--- src/rtl/bus_arbiter_rr.sv ---
// bus_arbiter_rr: round-robin owner selection for the shared snoop bus / L2 port.
// Two cores compete; grants are one-hot and registered. A dead gap of TURNAROUND
// cycles separates two owners. Flush requests win ties. An owner that has held the
// bus for MAX_HOLD cycles is forced off when the other core is waiting, but only
// once its own bus operation has gone idle.
module bus_arbiter_rr #(
    parameter int MAX_HOLD   = 16,
    parameter int TURNAROUND = 1
) (
    input  logic       clk,
    input  logic       reset,
    input  logic       req_core1,
    input  logic       req_core2,
    input  logic       flush_in1,
    input  logic       flush_in2,
    input  logic [1:0] bus_operation_in1,
    input  logic [1:0] bus_operation_in2,
    output logic       grant_core1,
    output logic       grant_core2,
    output logic [1:0] owner,
    output logic       preempt,
    output logic       arb_busy
);

    typedef enum logic [1:0] {
        ST_IDLE   = 2'd0,
        ST_GRANT1 = 2'd1,
        ST_GRANT2 = 2'd2,
        ST_TURN   = 2'd3
    } state_t;

    // hold_cnt reaching HOLD_LIMIT at an edge means MAX_HOLD grant cycles are done
    localparam logic [7:0] HOLD_LIMIT = 8'(MAX_HOLD - 1);
    localparam logic [7:0] HOLD_SAT   = 8'(MAX_HOLD);
    localparam logic [3:0] TURN_LAST  = 4'(TURNAROUND - 1);

    state_t     state_q, state_d;
    logic       last_grant_q, last_grant_d;   // 0 = core 1, 1 = core 2
    logic [7:0] hold_cnt_q, hold_cnt_d;
    logic [3:0] turn_cnt_q, turn_cnt_d;
    logic       preempted_q, preempted_d;     // current TURN follows a forced release
    logic       grant_core1_q, grant_core1_d;
    logic       grant_core2_q, grant_core2_d;
    logic [1:0] owner_q, owner_d;
    logic       preempt_q, preempt_d;
    logic       arb_busy_q, arb_busy_d;

    logic any_req;
    logic pick_core2;
    logic own_req;
    logic other_req;
    logic own_idle;

    // Winner selection used from IDLE and on the last TURN cycle
    always_comb begin
        any_req = req_core1 | req_core2;
        if (req_core1 && !req_core2) begin
            pick_core2 = 1'b0;
        end else if (!req_core1 && req_core2) begin
            pick_core2 = 1'b1;
        end else if (preempted_q) begin
            // the core just forced off must let the waiting core in first
            pick_core2 = ~last_grant_q;
        end else if (flush_in1 != flush_in2) begin
            pick_core2 = flush_in2;
        end else begin
            pick_core2 = ~last_grant_q;
        end
    end

    // View of the current owner's request, the other core's request and bus activity
    always_comb begin
        if (state_q == ST_GRANT2) begin
            own_req   = req_core2;
            other_req = req_core1;
            own_idle  = (bus_operation_in2 == 2'b00);
        end else begin
            own_req   = req_core1;
            other_req = req_core2;
            own_idle  = (bus_operation_in1 == 2'b00);
        end
    end

    // Next-state and next-output computation
    always_comb begin
        state_d      = state_q;
        last_grant_d = last_grant_q;
        hold_cnt_d   = hold_cnt_q;
        turn_cnt_d   = turn_cnt_q;
        preempted_d  = preempted_q;
        preempt_d    = 1'b0;

        case (state_q)
            ST_IDLE: begin
                if (any_req) begin
                    state_d      = pick_core2 ? ST_GRANT2 : ST_GRANT1;
                    last_grant_d = pick_core2;
                    hold_cnt_d   = '0;
                    preempted_d  = 1'b0;
                end
            end
            ST_GRANT1, ST_GRANT2: begin
                if (!own_req) begin
                    // a voluntary release wins over a coincident preemption
                    state_d     = ST_TURN;
                    turn_cnt_d  = '0;
                    preempted_d = 1'b0;
                end else if ((hold_cnt_q >= HOLD_LIMIT) && other_req && own_idle) begin
                    state_d     = ST_TURN;
                    turn_cnt_d  = '0;
                    preempted_d = 1'b1;
                    preempt_d   = 1'b1;
                end else if (hold_cnt_q < HOLD_SAT) begin
                    hold_cnt_d = hold_cnt_q + 8'd1;
                end
            end
            ST_TURN: begin
                if (turn_cnt_q == TURN_LAST) begin
                    turn_cnt_d  = '0;
                    preempted_d = 1'b0;
                    if (any_req) begin
                        state_d      = pick_core2 ? ST_GRANT2 : ST_GRANT1;
                        last_grant_d = pick_core2;
                        hold_cnt_d   = '0;
                    end else begin
                        state_d = ST_IDLE;
                    end
                end else begin
                    turn_cnt_d = turn_cnt_q + 4'd1;
                end
            end
            default: begin
                state_d = ST_IDLE;
            end
        endcase

        grant_core1_d = (state_d == ST_GRANT1);
        grant_core2_d = (state_d == ST_GRANT2);
        owner_d       = (state_d == ST_GRANT1) ? 2'd1 :
                        (state_d == ST_GRANT2) ? 2'd2 : 2'd0;
        arb_busy_d    = (state_d != ST_IDLE);
    end

    // State and registered outputs; reset clears grants immediately
    always_ff @(posedge clk or negedge reset) begin
        if (!reset) begin
            state_q       <= ST_IDLE;
            last_grant_q  <= 1'b1;
            hold_cnt_q    <= '0;
            turn_cnt_q    <= '0;
            preempted_q   <= 1'b0;
            grant_core1_q <= 1'b0;
            grant_core2_q <= 1'b0;
            owner_q       <= 2'd0;
            preempt_q     <= 1'b0;
            arb_busy_q    <= 1'b0;
        end else begin
            state_q       <= state_d;
            last_grant_q  <= last_grant_d;
            hold_cnt_q    <= hold_cnt_d;
            turn_cnt_q    <= turn_cnt_d;
            preempted_q   <= preempted_d;
            grant_core1_q <= grant_core1_d;
            grant_core2_q <= grant_core2_d;
            owner_q       <= owner_d;
            preempt_q     <= preempt_d;
            arb_busy_q    <= arb_busy_d;
        end
    end

    assign grant_core1 = grant_core1_q;
    assign grant_core2 = grant_core2_q;
    assign owner       = owner_q;
    assign preempt     = preempt_q;
    assign arb_busy    = arb_busy_q;

endmodule

--- config.mk ---
export PLATFORM = asap7
export DESIGN_NAME = bus_arbiter_rr
export DESIGN_NICKNAME = d
export VERILOG_FILES = /design/src/rtl/bus_arbiter_rr.sv
export SDC_FILE = /design/constraint.sdc
export NUM_CORES = 1
export LEC_CHECK = 0
export BUFFER_PORTS_ARGS = -buffer_cell BUFx2_ASAP7_75t_R
export CAP_MARGIN = 10
export CORE_MARGIN = 1.2
export CORE_UTILIZATION = 51
export CORNER = BC
export CTS_BUF_LIST = BUFx16f_ASAP7_75t_R
export DETAILED_ROUTE_END_ITERATION = 6
export HOLD_SLACK_MARGIN = 2.0
export PLACE_DENSITY = 0.73
export SETUP_SLACK_MARGIN = 30.0
export SLEW_MARGIN = 20
export SYNTH_ARGS = -nofsm -noshare
export SYNTH_HDL_FRONTEND = slang
export SYNTH_SLANG_ARGS = --single-unit
--- constraint.sdc ---
# times in ps, capacitances in fF
create_clock -name clk -period 360 [get_ports clk]
set_input_delay 36 -clock clk [delete_from_list [all_inputs] [get_ports clk]]
set_output_delay 36 -clock clk [all_outputs]
set_load 2 [all_outputs]
--- asap7_excerpts/config.mk ---
# Some lines of asap7/config.mk
# The design's config.mk overrides what is set with ?=.
export DONT_USE_CELLS          = *x1p*_ASAP7* *xp*_ASAP7*
export DONT_USE_CELLS          += SDF* ICG*
export IO_PLACER_H             ?= M4
export IO_PLACER_V             ?= M5
export PLACE_DENSITY ?= 0.60
export MIN_ROUTING_LAYER       ?= M2
export MIN_CLK_ROUTING_LAYER   ?= M4
export MAX_ROUTING_LAYER       ?= M7
--- asap7_excerpts/tech.lef ---
# Some lines of asap7/lef/asap7_tech_1x_201209.lef
LAYER M1
  TYPE ROUTING ;
  DIRECTION VERTICAL ;
  PITCH 0.036 ;
  WIDTH 0.018 ;
END M1
LAYER M2
  TYPE ROUTING ;
  DIRECTION HORIZONTAL ;
  WIDTH 0.018 ;
  PITCH 0.045 0.036 ;
END M2
LAYER M3
  TYPE ROUTING ;
  DIRECTION VERTICAL ;
  PITCH 0.036 ;
  WIDTH 0.018 ;
END M3
LAYER M4
  TYPE ROUTING ;
  DIRECTION HORIZONTAL ;
  PITCH 0.048 ;
  WIDTH 0.024 ;
END M4
LAYER M5
  TYPE ROUTING ;
  DIRECTION VERTICAL ;
  PITCH 0.048 ;
  WIDTH 0.024 ;
END M5
LAYER M6
  TYPE ROUTING ;
  DIRECTION HORIZONTAL ;
  PITCH 0.064 ;
  WIDTH 0.032 ;
END M6
LAYER M7
  TYPE ROUTING ;
  DIRECTION VERTICAL ;
  PITCH 0.064 ;
  WIDTH 0.032 ;
  TYPE ROUTING ;
  DIRECTION VERTICAL ;
END M7
# Some lines of asap7/lef/asap7sc7p5t_28_R_1x_220121a.lef
SITE asap7sc7p5t
  CLASS CORE ;
  SIZE 0.054 BY 0.270 ;
END asap7sc7p5t
--- asap7_excerpts/setRC.tcl ---
# Some lines of asap7/setRC.tcl
# kohm/um and fF/um, for estimates until the routed wires are extracted.
set_layer_rc -layer M2 -resistance 4.62311E-02 -capacitance 1.84542E-01
set_layer_rc -layer M3 -resistance 3.63251E-02 -capacitance 1.53955E-01
set_layer_rc -layer M4 -resistance 2.03083E-02 -capacitance 1.89434E-01
set_layer_rc -layer M5 -resistance 1.93005E-02 -capacitance 1.71593E-01
set_layer_rc -layer M6 -resistance 1.18619E-02 -capacitance 1.76146E-01
set_layer_rc -layer M7 -resistance 1.25311E-02 -capacitance 1.47030E-01
set_wire_rc -signal -resistance 3.23151E-02 -capacitance 1.73323E-01
set_wire_rc -clock -resistance 5.13971E-02 -capacitance 1.44549E-01
--- asap7_excerpts/cells.lib ---
/* Excerpt of the cell library that the flow read, with its values unchanged. Cells: for some kinds
   of gate, the type with the most total area after synthesis of the first run. Some cells of the
   worst setup path after synthesis of the first run are included. Some of that path's arcs have
   their delay table, in full. The other tables are samples, cut to their first index points. Units
   and nominal conditions, the same in each file, are given once. Other cells, attributes and tables
   are omitted. */
/* asap7/lib/NLDM/asap7sc7p5t_AO_RVT_FF_nldm_211120.lib.gz */
library (asap7sc7p5t_AO_RVT_FF_nldm_211120) {
  delay_model : table_lookup;
  capacitive_load_unit (1,ff);
  leakage_power_unit : "1pW";
  time_unit : "1ps";
  voltage_unit : "1V";
  nom_temperature : 0;
  nom_voltage : 0.77;
  operating_conditions (PVT_0P77V_0C) {
    process : 1;
    temperature : 0;
    voltage : 0.77;
  }
  lu_table_template (delay_template_7x7_x1) {
    variable_1 : input_net_transition;
    variable_2 : total_output_net_capacitance;
  }
  cell (AO21x1_ASAP7_75t_R) {
    area : 0.08748;
    leakage_power () {
      value : 82.0151;
    }
    pin (Y) {
      direction : output;
      function : "(A1 * A2) + (B)";
    }
    pin (A1) {
      direction : input;
      capacitance : 0.620008;
    }
    pin (A2) {
      direction : input;
      capacitance : 0.634173;
    }
    pin (B) {
      direction : input;
      capacitance : 0.634463;
    }
  }
  cell (AO21x2_ASAP7_75t_R) {
    area : 0.10206;
    pin (Y) {
      direction : output;
      function : "(A1 * A2) + (B)";
      timing () {
        related_pin : "A2";
        timing_sense : positive_unate;
        timing_type : combinational;
        cell_rise (delay_template_7x7_x1) {
          index_1 ("5, 10, 20, 40, 80, 160, 320");
          index_2 ("1.44, 2.88, 5.76, 11.52, 23.04, 46.08, 92.16");
          values ( \
            "15.0702, 17.6039, 21.9583, 29.8937, 45.2308, 75.6512, 136.405", \
            "16.5757, 19.0694, 23.4483, 31.4018, 46.6684, 77.0979, 137.851", \
            "19.1779, 21.6981, 26.057, 33.9967, 49.3432, 79.7698, 140.532", \
            "22.9414, 25.502, 29.9545, 37.9342, 53.3079, 83.7399, 144.506", \
            "27.7747, 30.4032, 34.8592, 42.9282, 58.3882, 88.8906, 149.673", \
            "33.9105, 36.7729, 41.346, 49.4267, 64.6809, 95.2484, 156.081", \
            "41.2104, 44.4412, 49.3897, 57.6921, 73.0892, 103.37, 164.332" \
          );
        }
      }
    }
    pin (A1) {
      direction : input;
      capacitance : 0.619635;
    }
    pin (A2) {
      direction : input;
      capacitance : 0.635558;
    }
    pin (B) {
      direction : input;
      capacitance : 0.635811;
    }
  }
}
/* asap7/lib/NLDM/asap7sc7p5t_INVBUF_RVT_FF_nldm_220122.lib.gz */
library (asap7sc7p5t_INVBUF_RVT_FF_nldm_211120) {
  lu_table_template (delay_template_7x7_x1) {
    variable_1 : input_net_transition;
    variable_2 : total_output_net_capacitance;
  }
  power_lut_template (power_template_7x7_x1) {
    variable_1 : input_transition_time;
    variable_2 : total_output_net_capacitance;
  }
  cell (BUFx6f_ASAP7_75t_R) {
    area : 0.1458;
    pin (Y) {
      direction : output;
      function : "A";
      timing () {
        related_pin : "A";
        timing_sense : positive_unate;
        timing_type : combinational;
        cell_rise (delay_template_7x7_x1) {
          index_1 ("5, 10, 20, 40, 80, 160, 320");
          index_2 ("2.88, 5.76, 11.52, 23.04, 46.08, 92.16, 184.32");
          values ( \
            "11.1796, 12.8783, 15.8158, 21.211, 31.6714, 52.4367, 93.878", \
            "12.7552, 14.4453, 17.3573, 22.7503, 33.1754, 54.0266, 95.4381", \
            "15.2904, 17.0001, 19.9247, 25.3504, 35.7968, 56.5456, 97.9057", \
            "18.7636, 20.5212, 23.5191, 28.9429, 39.4394, 60.216, 101.649", \
            "23.2679, 25.1298, 28.2278, 33.6601, 44.03, 64.9119, 106.453", \
            "28.7549, 30.8306, 34.1025, 39.6278, 50.11, 70.8639, 112.367", \
            "34.8474, 37.2272, 40.9109, 46.8083, 57.3144, 77.7961, 119.399" \
          );
        }
      }
    }
    pin (A) {
      direction : input;
      capacitance : 1.33316;
    }
  }
  cell (INVx1_ASAP7_75t_R) {
    area : 0.04374;
    leakage_power () {
      value : 32.6162;
    }
    pin (Y) {
      direction : output;
      function : "!A";
      internal_power () {
        related_pin : "A";
        rise_power (power_template_7x7_x1) {
          index_1 ("5, 10");
          index_2 ("0.72, 1.44");
          values ( \
            "0.156114, 0.160783", \
            "0.150311, 0.153121" \
          );
        }
      }
    }
    pin (A) {
      direction : input;
      capacitance : 0.683716;
    }
  }
}
/* asap7/lib/NLDM/asap7sc7p5t_OA_RVT_FF_nldm_211120.lib.gz */
library (asap7sc7p5t_OA_RVT_FF_nldm_211120) {
  lu_table_template (delay_template_7x7_x1) {
    variable_1 : input_net_transition;
    variable_2 : total_output_net_capacitance;
  }
  cell (OA21x2_ASAP7_75t_R) {
    area : 0.10206;
    leakage_power () {
      value : 118.393;
    }
    pin (Y) {
      direction : output;
      function : "(A1 * B) + (A2 * B)";
      timing () {
        related_pin : "A2";
        timing_sense : positive_unate;
        timing_type : combinational;
        cell_rise (delay_template_7x7_x1) {
          index_1 ("5, 10, 20, 40, 80, 160, 320");
          index_2 ("1.44, 2.88, 5.76, 11.52, 23.04, 46.08, 92.16");
          values ( \
            "15.2143, 17.7537, 22.1247, 30.0631, 45.4002, 75.8248, 136.576", \
            "16.5926, 19.1316, 23.4977, 31.4478, 46.7988, 77.2226, 137.975", \
            "19.3188, 21.8512, 26.2193, 34.1652, 49.5141, 79.9477, 140.704", \
            "23.0486, 25.6471, 30.0836, 38.1596, 53.4996, 83.9296, 144.691", \
            "27.9889, 30.6304, 35.08, 43.1209, 58.5988, 89.0958, 149.844", \
            "34.1235, 36.9987, 41.5767, 49.6588, 64.9275, 95.4723, 156.282", \
            "41.4966, 44.7201, 49.645, 57.9895, 73.3779, 103.632, 164.604" \
          );
        }
      }
    }
    pin (A1) {
      direction : input;
      capacitance : 0.618357;
    }
    pin (A2) {
      direction : input;
      capacitance : 0.64849;
    }
    pin (B) {
      direction : input;
      capacitance : 0.636321;
    }
  }
}
/* asap7/lib/NLDM/asap7sc7p5t_SIMPLE_RVT_FF_nldm_211120.lib.gz */
library (asap7sc7p5t_SIMPLE_RVT_FF_nldm_250407) {
  cell (NAND2x1_ASAP7_75t_R) {
    area : 0.08748;
    cell_leakage_power : 73.0228;
    leakage_power () {
      value : 73.0228;
    }
    pin (Y) {
      direction : output;
      function : "(!A) + (!B)";
    }
    pin (A) {
      direction : input;
      capacitance : 1.07898;
    }
    pin (B) {
      direction : input;
      capacitance : 1.08055;
    }
  }
}
/* asap7/lib/NLDM/asap7sc7p5t_SEQ_RVT_FF_nldm_220123.lib */
library (asap7sc7p5t_SEQ_RVT_FF_nldm_220123) {
  power_lut_template (passive_power_template_7x1) {
    variable_1 : input_transition_time;
  }
  cell (DFFASRHQNx1_ASAP7_75t_R) {
    area : 0.37908;
    leakage_power () {
      value : 190.671;
    }
    pin (QN) {
      direction : output;
      function : "IQN";
    }
    pin (CLK) {
      direction : input;
      capacitance : 0.503152;
      internal_power () {
        when : "(!D * !RESETN * !SETN * !QN)";
        rise_power (passive_power_template_7x1) {
          index_1 ("5, 10, 20");
          values ( \
            "0.3345, 0.32966, 0.324972" \
          );
        }
      }
    }
    pin (D) {
      direction : input;
      capacitance : 0.623429;
    }
    pin (RESETN) {
      direction : input;
      capacitance : 0.802909;
    }
    pin (SETN) {
      direction : input;
      capacitance : 1.16446;
    }
    ff (IQN,IQNN) {
      clear : "!SETN";
      clocked_on : "CLK";
      next_state : "!D";
      preset : "!RESETN";
    }
  }
}
Word-level counts from Yosys, hierarchy flattened

Index checks and enable logic that the tools add are counted.
W data, S select, Z words.

Bits in registers: 22
Output and inout bits: 6

Eq/ne operators: 12
Bitwise logic cells: 2
Muxes and demuxes: 37
Add/subtract/negate cells: 2
Magnitude comparators: 2
Reductions and logical operators: 18

Operator list:

| cell                  | number |
|---|---|
| $mux W8               | 5 |
| $pmux W8 S3           | 1 |
| $mux W1               | 16 |
| $mux W2               | 8 |
| $mux W4               | 3 |
| $ne A2 B2 Y1 const B  | 5 |
| $add A8 B1 Y8 const B | 1 |
| $ge A8 B4 Y1 const B  | 1 |
| $lt A8 B5 Y1 const B  | 1 |
| $pmux W4 S2           | 1 |
| $eq A2 B2 Y1 const B  | 3 |
| $logic_not A2 Y1      | 3 |
| $pmux W2 S3           | 1 |
| $reduce_bool A2 Y1    | 3 |
| $add A4 B1 Y4 const B | 1 |
| $eq A2 B1 Y1 const B  | 2 |
| $logic_and A1 B1 Y1   | 4 |
| $logic_not A4 Y1      | 1 |
| $reduce_and A2 Y1     | 2 |
| $reduce_and A4 Y1     | 1 |
| $ne A3 B3 Y1 const B  | 1 |
| $pmux W1 S3           | 1 |
| $reduce_and A3 Y1     | 1 |
| $logic_not A1 Y1      | 2 |
| other kinds (5)       | 5 |

Longest topological paths before layout

Gate-level depths: netlist of the first run.

Word-level depth: 12
Mapped depth: 7

Worst setup path after synthesis of the first run

Ideal clock, no wire load.

Kind: flip-flop to flip-flop
Start point: register state_q[1]
End point: register hold_cnt_q[2]
Stages on the path, launching flop included: 8
Slack: 183.9 ps
Data arrival time: 161.4 ps
Buffers on the path: 2
Cells stage by stage: DFFASRHQNx1 -> BUFx6f -> INVx2 -> AND3x1 -> OA21x2 -> BUFx6f -> AO21x2 -> AO211x2

Cells in the longest elaborated chain, start to end: 6
Elaborated cells between the ends (all ways): 16

RTL lines:

| item                              | line   | RTL |
|---|---|---|
| from (decl)                       | 37     | `state_t state_q, state_d;` |
| from (signal assigned)            | 158    | `state_q <= state_d;` |
| $eq A2 B2 Y1                      | 73, 93 |  |
| $mux W1                           | 73     | `if (state_q == ST_GRANT2) begin` |
| $logic_and A1 B1 Y1 (2 in series) | 108    | `end else if ((hold_cnt_q >= HOLD_LIMIT) && other_req && own_idle) begin` |
| $ne A2 B2 Y1 (no line)            | --     |  |
| $reduce_and A4 Y1 (no line)       | --     |  |
| to (signal assigned)              | 160    | `hold_cnt_q <= hold_cnt_d;` |
| to (decl)                         | 39     | `logic [7:0] hold_cnt_q, hold_cnt_d;` |

Several ways; a longest one is shown, not always the timed one.
A chain may end at the register's enable or synchronous reset.

Worst setup path after layout of the first run

Start point: register state_q[0]
End point: register hold_cnt_q[2]

The elaborated chain is that of the path after synthesis.

The excerpt's cells in the synthesized netlist of the first run

Instances and area:

| cell             | number | area of all instances (µm²) |
|---|---|---|
| DFFASRHQNx1      | 20     | 7.582 |
| INVx1            | 18     | 0.787 |
| OA21x2           | 7      | 0.714 |
| AO21x1           | 7      | 0.612 |
| NAND2x1          | 7      | 0.612 |
| BUFx6f           | 3      | 0.437 |
| AO21x2           | 2      | 0.204 |
| other types (24) | 59     | 6.488 |
| total            | 123    | 17.438 |

Cell delays on the worst setup path before layout of the first run

Ideal clock, no wire load.

Kind: flip-flop to flip-flop
Clock arrival at the launching flip-flop: 0.0 ps

Arc by arc:

| cell        | timing arc | edge in and out | slew at the input (ps) | load capacitance (fF) | cell delay (ps) | output arrival (ps) |
|---|---|---|---|---|---|---|
| DFFASRHQNx1 | CLK to QN  | rise to fall    | 0.0                    | 1.33                  | 38.3            | 38.3 |
| BUFx6f      | A to Y     | fall to fall    | 18.3                   | 7.39                  | 18.3            | 56.6 |
| INVx2       | A to Y     | fall to rise    | 10.0                   | 2.16                  | 7.4             | 64.0 |
| AND3x1      | B to Y     | rise to rise    | 9.0                    | 2.40                  | 23.1            | 87.1 |
| OA21x2      | A2 to Y    | rise to rise    | 18.7                   | 1.33                  | 18.8            | 105.9 |
| BUFx6f      | A to Y     | rise to rise    | 8.6                    | 6.39                  | 14.3            | 120.2 |
| AO21x2      | A2 to Y    | rise to rise    | 9.8                    | 3.28                  | 19.6            | 139.8 |
| AO211x2     | A1 to Y    | rise to rise    | 13.9                   | 0.62                  | 21.6            | 161.4 |

Data arrival time: 161.4 ps
Data required time: 345.3 ps
Slack: 183.9 ps

==> out/qor.yml, run 1 <==
timing:
  setup_viol_count_final: 0
  fmax_mhz: 5031
  rsz0062_at_grt: "false"
  tns_ps: 0
  finalHoldViolCount: 0
  max_slew.worst_pin.slew_ps: 70.21
  finalWorstSetupSlack_ps: 161.2
  whs_ps: 16.83
  finalMaxSlewViolations: 0
  clock_skew_ps: 1.519
  post-route-period-util_pct: 55.21
  finalCriticalPeriod_ps: 198.8
  slew_headroom_pct: 78.06
pwr:
  peakVddDrop_v: 0.01298
  power_leakage_nw: 10.25
  p_total_mw: 0.4225
  pwr_density_cell_nw_per_um2: 20150
detailed_routing:
  vias_per_cell: 5.944
  wirelength_m2_um: 112
  wirelength_um: 286
  drc: 0
  wl_m3_um: 140
  ant_nets: 0
  wl_m4_um: 27
  routedWlPerCell_um: 1.452
  vias: 1171
  drtIter0Drc: 23
  dr.pass1.iters: 2
clocking:
  ctsHoldBuffers: 0
  post_cts.repair.setup_buffers: 0
  cts_tree: "built"
  clock_sinks: 20
  numCtsBuffers: 3
  cts.repair.resized: 0
  h-tree-depth: 1
  insertion_delay_ps: 28
  clk_path_buf_depth: 2
  cts_root_buf: "BUFx16f"
  path_clk_slew_ps: 8
floorplanning:
  initial_core_util_pct: 53.23
  num_rows: 21
  fp.dieH_um: 8.247
  die_w_um: 8.247
  die_area_um2: 68.01
  core_area_um2: 32.76
  ios: 16
layout:
  antennaDiodeCount: 0
  n_fill_cell: 167
  nets: 167
  syn_to_final_growth_pct: 20.23
  finalNonFillerCells: 197
  drive_above_1_share_pct: 30.32
  stdcell_area_um2: 20.97
  finish.utilization_pct: 64.00
outcome:
  status: "complete, no violations"
worst_setup_path:
  worst-setup-path-type: "flop to flop"
  max_stage_delay_ps: 68
  reg2reg_setup_slack_ps: 161
  critPathLaunchType: "flop"
  cp_max_fo: 10
  arrival_ps: 213
  cp.required_ps: 374
  startpoint: "state_q[0]$_DFF_PN0_"
  end_kind: "flop"
  cp_slowest_cell: "DFFASRHQNx1"
  worstPathCellList: "NOR2x1 -> AO21x1 -> AND2x4 -> AO21x2 -> AO211x2"
  r2r-start: "state_q[0]$_DFF_PN0_"
yosys:
  syn-instance-count: 123
  synth_top_area_share_pct: 43.48
  ys_seq_area_share_pct: 43.48
  synth.most_common_cell: "DFFASRHQNx1"
  synth_flop_cell: "DFFASRHQNx1"
  yosysWarnings: 1
  synth.avg_cell_area_um2: 0.1418
  synth.cell_area_um2: 17.44
  synth_area_leaders: "DFFASRHQNx1 (43%), INVx1 (4.5%), OA21x2 (4.1%)"
  yosysUniqueCellTypes: 31
  ys_async_sr_fraction_pct: 100.0
  netlist.top_cell.by_area: "DFFASRHQNx1"
  ys_ff_latch: 20
  synthTopCellsByCount: "DFFASRHQNx1 (20), INVx1 (18)"
place:
  place_area_um2: 20.00
  place_inst: 194
  post-place-ws_ps: 163.5
  place_hpwl_um: 234.2
  gp_congestion: 0.4699
  port_buffers: 15
run:
  cap_viol_max_count: 0
global_route:
  grt_util_all_layers_pct: 5.553
  grt_max_degree: 21
  grt_pass1_vias: 1113
  grt_pass1_wl_um: 486
  grt_overflow_total: 0
worst_hold_path:
  min_path_type: "input port to async pin"
-- state kept, by name (all words and copies together) (netlist names) --
register and count:
turn_cnt_q 4, last_grant_q 1, state_q 2, owner 2
hold_cnt_q 8, preempt 1, arb_busy 1, preempted_q 1
-- power breakdown --
part           internal (mW)  switching [mW]
registers              0.100          0.0338
logic                 0.0868          0.0957
clock network         0.0760          0.0299
total                  0.263           0.159
-- worst max-delay path, delay by kind of cell (launching register included) --
kind / cells / cell delay [ps]
AOI/OAI and AO/OA: 3 / 68
DFF: 1 / 68
and+or+nand+nor: 2 / 46
-- final cells by class --
type | instances | area, µm² | area share [%]
inverter | 20 | 0.9185 | 4.381
clock buffer | 3 | 0.9623 | 4.590
tap | 42 | 1.225 | 5.841
tie | 20 | 0.8748 | 4.172
sequential | 20 | 7.582 | 36.16
multi-input combinational | 77 | 8.311 | 39.64
timing repair buffer | 15 | 1.094 | 5.216
-- cells in the final DEF (no fill, tap or decap) --
| master | count |
|---|---|
| DFFASRHQNx1 | 20 |
| TIEHIx1 | 20 |
| INVx1 | 18 |
| BUFx2 | 15 |
| AO21x1 | 7 |
| NAND2x1 | 7 |
| NOR2x1 | 7 |
| OA21x2 | 7 |
| AND2x2 | 6 |
| OR2x2 | 5 |
| OAI21x1 | 5 |
| AND4x1 | 4 |
| AND3x1 | 4 |
| AOI21x1 | 4 |
| BUFx16f | 3 |
| AO211x2 | 2 |
| OR5x1 | 2 |
| OR3x1 | 2 |
| AOI22x1 | 2 |
| AOI211x1 | 2 |
| AO21x2 | 2 |
| XOR2x2 | 2 |
| AO221x1 | 1 |
| INVx2 | 1 |
| INVx3 | 1 |
| AO22x1 | 1 |
| AND2x4 | 1 |
| OA211x2 | 1 |
| NAND3x1 | 1 |
| OR4x1 | 1 |
| OA22x2 | 1 |
-- cells by family (layout without fill, tap and decap cells) --
group	count (synthesis)	in the layout	share of synthesized area, %
DFF	20	20	43.48
xor gates and xnor gates	2	2	1.839
buffers and inverters	25	38	8.612
AOI/OAI and AO/OA	35	35	24.25
other	1	20	0.2508
and+or+nand+nor	40	40	21.57
-- per-layer routing --
layer	part of all wire, %	global-route usage (%)
M2	39	12.37
M7	0	0
M3	49	11.17
M4	9.4	1.828
M5	2.4	1.771
M6	0	0
-- path summary, 6_finish.rpt --
kind	end	cells past startpoint
worst max register to register	hold_cnt_q[2]$_DFFE_PN0P_	5
max in group asynchronous	last_grant_q$_DFFE_PN1P_	1
worst min register to register	hold_cnt_q[7]$_DFFE_PN0P_	1
worst max-delay path	hold_cnt_q[2]$_DFFE_PN0P_	5
min in group clk	state_q[0]$_DFF_PN0_	3
worst min-delay path	hold_cnt_q[6]$_DFFE_PN0P_	1
No activity file was read; power rests on OpenSTA's default activity.
==> run 2: changes to the inputs <==
ABC_AREA = 1   (was unset)
PLACE_DENSITY = 0.72   (was 0.73)
clock period = 190 ps   (was 360 ps; I/O delays follow)
==> out/qor.yml, run 2 <==
worst_setup_path:
  reg2regPathDepth: 8  # was 5
  arrival_ps: 206  # was 213 ps
  max_stage_delay_ps: 53  # was 68 ps
  end_kind: "flop"  # unchanged
  cp_max_fo: 6  # was 10
  startpoint: "state_q[1]$_DFF_PN0_"  # was state_q[0]$_DFF_PN0_
  critPathLaunchType: "flop"  # unchanged
  worst-setup-path-type: "flop to flop"  # unchanged
  cp_slowest_cell: "DFFASRHQNx1"  # unchanged
  r2r-start: "state_q[1]$_DFF_PN0_"  # was state_q[0]$_DFF_PN0_
  worstPathCellList: "BUFx3 -> NOR2x1 -> NOR2x1 -> NOR2x1 -> OAI21x1 -> OAI21x1 -> NAND2x1 -> NAND2x1"  # was NOR2x1 -> AO21x1 -> AND2x4 -> AO21x2 -> AO211x2
  timing.critical_path.mode_cell: "NOR2x1"
  cp.required_ps: 205  # was 374 ps
floorplanning:
  die_w_um: 8.491  # was 8.247 µm
  fp.dieH_um: 8.491  # was 8.247 µm
  num_rows: 22  # was 21
  ios: 16  # unchanged
  core_area_um2: 35.93  # was 32.76 µm²
  initial_core_util_pct: 52.68  # was 53.23%
  die_area_um2: 72.10  # was 68.01 µm²
layout:
  nets: 217  # was 167
  stdcell_area_um2: 25.76  # was 20.97 µm²
  top_register: "hold_cnt_q"  # unchanged
  final_cell_mix: "NAND2x1 (29), BUFx3 (23), NOR2x1 (20), DFFASRHQNx1 (20), TIEHIx1 (20)"  # was DFFASRHQNx1 (20), TIEHIx1 (20), INVx1 (18)
  reg_top3: "hold_cnt_q (8), turn_cnt_q (4)"  # unchanged
  syn_to_final_growth_pct: 36.13  # was 20.23%
  layout_commonest_cell: "NAND2x1"
  largest_reg_flops: 8  # unchanged
  drive_above_1_share_pct: 34.47  # was 30.32%
  antennaDiodeCount: 0  # unchanged
yosys:
  synth.most_common_cell: "NAND2x1"  # was DFFASRHQNx1
  synth-compound-area-share_pct: 16.64  # was 24.25%
  yosysWarnings: 1  # unchanged
  synth_area_leaders: "DFFASRHQNx1 (40%), NAND2x1 (14%), NOR2x1 (10%)"  # was DFFASRHQNx1 (43%), INVx1 (4.5%), OA21x2 (4.1%)
  synth.avg_cell_area_um2: 0.1314  # was 0.1418 µm²
  yosys.area_share.simple_pct: 33.13  # was 21.57%
  yosys.area_share.xor_xnor_pct: 2.542  # was 1.839%
  synth_comb_area_leader: "simple AND/OR/NAND/NOR gates"  # was compound AO/OA/AOI/OAI gates
  netlist.top_cell.by_area: "DFFASRHQNx1"  # unchanged
  yosysUniqueCellTypes: 25  # was 31
  synth.cell_area_um2: 18.93  # was 17.44 µm²
  ys_async_sr_fraction_pct: 100.0  # unchanged
  syn-instance-count: 144  # was 123
  ys_ff_latch: 20  # unchanged
  ys_seq_area_share_pct: 40.06  # was 43.48%
  yosys.area_share.adder_pct: 0  # unchanged
  synth_top_area_share_pct: 40.06  # was 43.48%
  synthTopCellsByCount: "NAND2x1 (30), NOR2x1 (22), DFFASRHQNx1 (20)"  # was DFFASRHQNx1 (20), INVx1 (18)
  synth_flop_cell: "DFFASRHQNx1"  # unchanged
timing:
  finalMaxSlewViolations: 0  # unchanged
  post-route-period-util_pct: 100.3  # was 55.21%
  setup_viol_count_final: 1  # was 0
  clock_skew_ps: 1.672  # was 1.519 ps
  fmax_mhz: 5248  # was 5031 MHz
  finalCriticalPeriod_ps: 190.6  # was 198.8 ps
  slew_headroom_pct: 79.51  # was 78.06%
  max_slew.worst_pin.slew_ps: 65.58  # was 70.21 ps
  finalHoldViolCount: 0  # unchanged
  finalWorstSetupSlack_ps: -0.5615  # was 161.2 ps
  rsz0062_at_grt: "true"  # was false
  tns_ps: -0.5615  # was 0 ps
outcome:
  status: "complete, but fails checks"  # was complete, no violations
  violations: "negative setup slack"
pwr:
  p_sw_share_pct: 42.97  # was 37.72%
  p_total_mw: 1.146  # was 0.4225 mW
  pwr-share-seq_pct: 18.4  # was 31.7%
  intPower_mw: 0.6535  # was 0.2631 mW
  peakVddDrop_v: 0.01550  # was 0.01298 V
  pwr_density_cell_nw_per_um2: 44480  # was 20150 nW/µm²
  p_switching_mw: 0.4925  # was 0.1594 mW
  power_leakage_nw: 14.22  # was 10.25 nW
  clockPowerShare_pct: 18.6  # was 25.1%
  combPwrFrac_pct: 62.9  # was 43.2%
global_route:
  grt_max_degree: 21  # unchanged
  grt_pass1_vias: 1367  # was 1113
  grt_util_all_layers_pct: 6.188  # was 5.553%
  grt_pass1_wl_um: 559  # was 486 µm
  grt_overflow_total: 0  # unchanged
detailed_routing:
  wirelength_um: 329  # was 286 µm
  vias: 1329  # was 1171
  drtIter0Drc: 18  # was 23
  vias_per_cell: 5.316  # was 5.944
  drc: 0  # unchanged
  dr.pass1.iters: 2  # unchanged
  ant_nets: 0  # unchanged
  routedWlPerCell_um: 1.316  # was 1.452 µm
clocking:
  cts_tree: "built"  # unchanged
  h-tree-depth: 1  # unchanged
  clk_path_buf_depth: 2  # unchanged
  insertion_delay_ps: 29  # was 28 ps
  numCtsBuffers: 3  # unchanged
  clock_sinks: 20  # unchanged
  cts_root_buf: "BUFx16f"  # unchanged
  path_clk_slew_ps: 8  # about the same
place:
  post-place-ws_ps: -1.580  # was 163.5 ps
  gp_congestion: 0.5009  # was 0.4699
  port_buffers: 15  # unchanged
  place_area_um2: 23.17  # was 20.00 µm²
  place_hpwl_um: 252.9  # was 234.2 µm
worst_hold_path:
  min_path_type: "input port to async pin"  # unchanged
run:
  cap_viol_max_count: 0  # unchanged
==> run 2: routing by layer <==
metal | up-vias | GRT usage, % | part of all wire [%] | wire [µm]
M6 | 0 | 0 | 0 | 0
M1 | 547 | - | - | -
M2 | 721 | 12.67 | 37 | 121
M5 | 0 | 2.412 | 3.6 | 12
M4 | 12 | 1.657 | 7.3 | 24
M7 | - | 0 | 0 | 0
M3 | 49 | 13.29 | 52 | 171
==> run 2: critical path: cells and delay by family (launching register included) <==
kind / cells / cell delay [ps]
buffers and inverters: 1 / 23
AND/OR/NAND/NOR: 5 / 60
flip-flops: 1 / 53
AO/OA/AOI/OAI: 2 / 38
==> run 2: timing repair <==
action,4_1_cts,5_1_grt
resized for setup,1,5
hold endpoints to repair,19,0
setup buffers,8,5
pin swaps,12,7
endpoints found under the setup margin,17,19
hold buffers,1,0
==> run 2: cell families after synthesis <==
logic type	after synthesis
compound gates	28
flops	20
other cells	1
buf+inv	26
simple gates	66
xor+xnor	3
==> run 2: cell type report <==
type | count | area (µm²)
clock buffer | 3 | 0.9623
tap | 44 | 1.283
clock inverter | 1 | 0.07290
tie | 20 | 0.8748
multi-input combinational | 97 | 10.19
sequential | 20 | 7.582
inverter | 23 | 1.181
timing repair buffer | 42 | 3.616
fill | 168 | 10.16
==> run 2: final timing paths <==
path | endpoint | slack (ps)
min reg2reg | hold_cnt_q[6]$_DFFE_PN0P_ | 40
min in group clk | arb_busy$_DFF_PN0_ | 21
max reg2reg | hold_cnt_q[4]$_DFFE_PN0P_ | -0.6
max | hold_cnt_q[4]$_DFFE_PN0P_ | -0.6
min | turn_cnt_q[2]$_DFFE_PN0P_ | 10
max in group asynchronous | last_grant_q$_DFFE_PN1P_ | 147
==> run 2: power by group through the flow <==
stage | combinational [mW] | clock (mW) | sequential [mW]
2_1_floorplan | 0.436 | 0 | 0.233
3_3_place_gp | 0.573 | 0 | 0.213
3_5_place_dp | 0.580 | 0 | 0.214
4_1_cts | 0.633 | 0.215 | 0.212
5_1_grt | 0.751 | 0.220 | 0.215
6_report | 0.721 | 0.213 | 0.211
==> run 2: stage by stage <==
step	std cells	hold WS (ps)	util, %
5_1_grt	250	12.34	71.71
3_5_place_dp	232	29.18	64.49
6_report	250	10.44	71.71
4_1_cts	245	10.04	69.85
2_1_floorplan	163	-6.792	-
3_3_place_gp	232	29.20	64.49
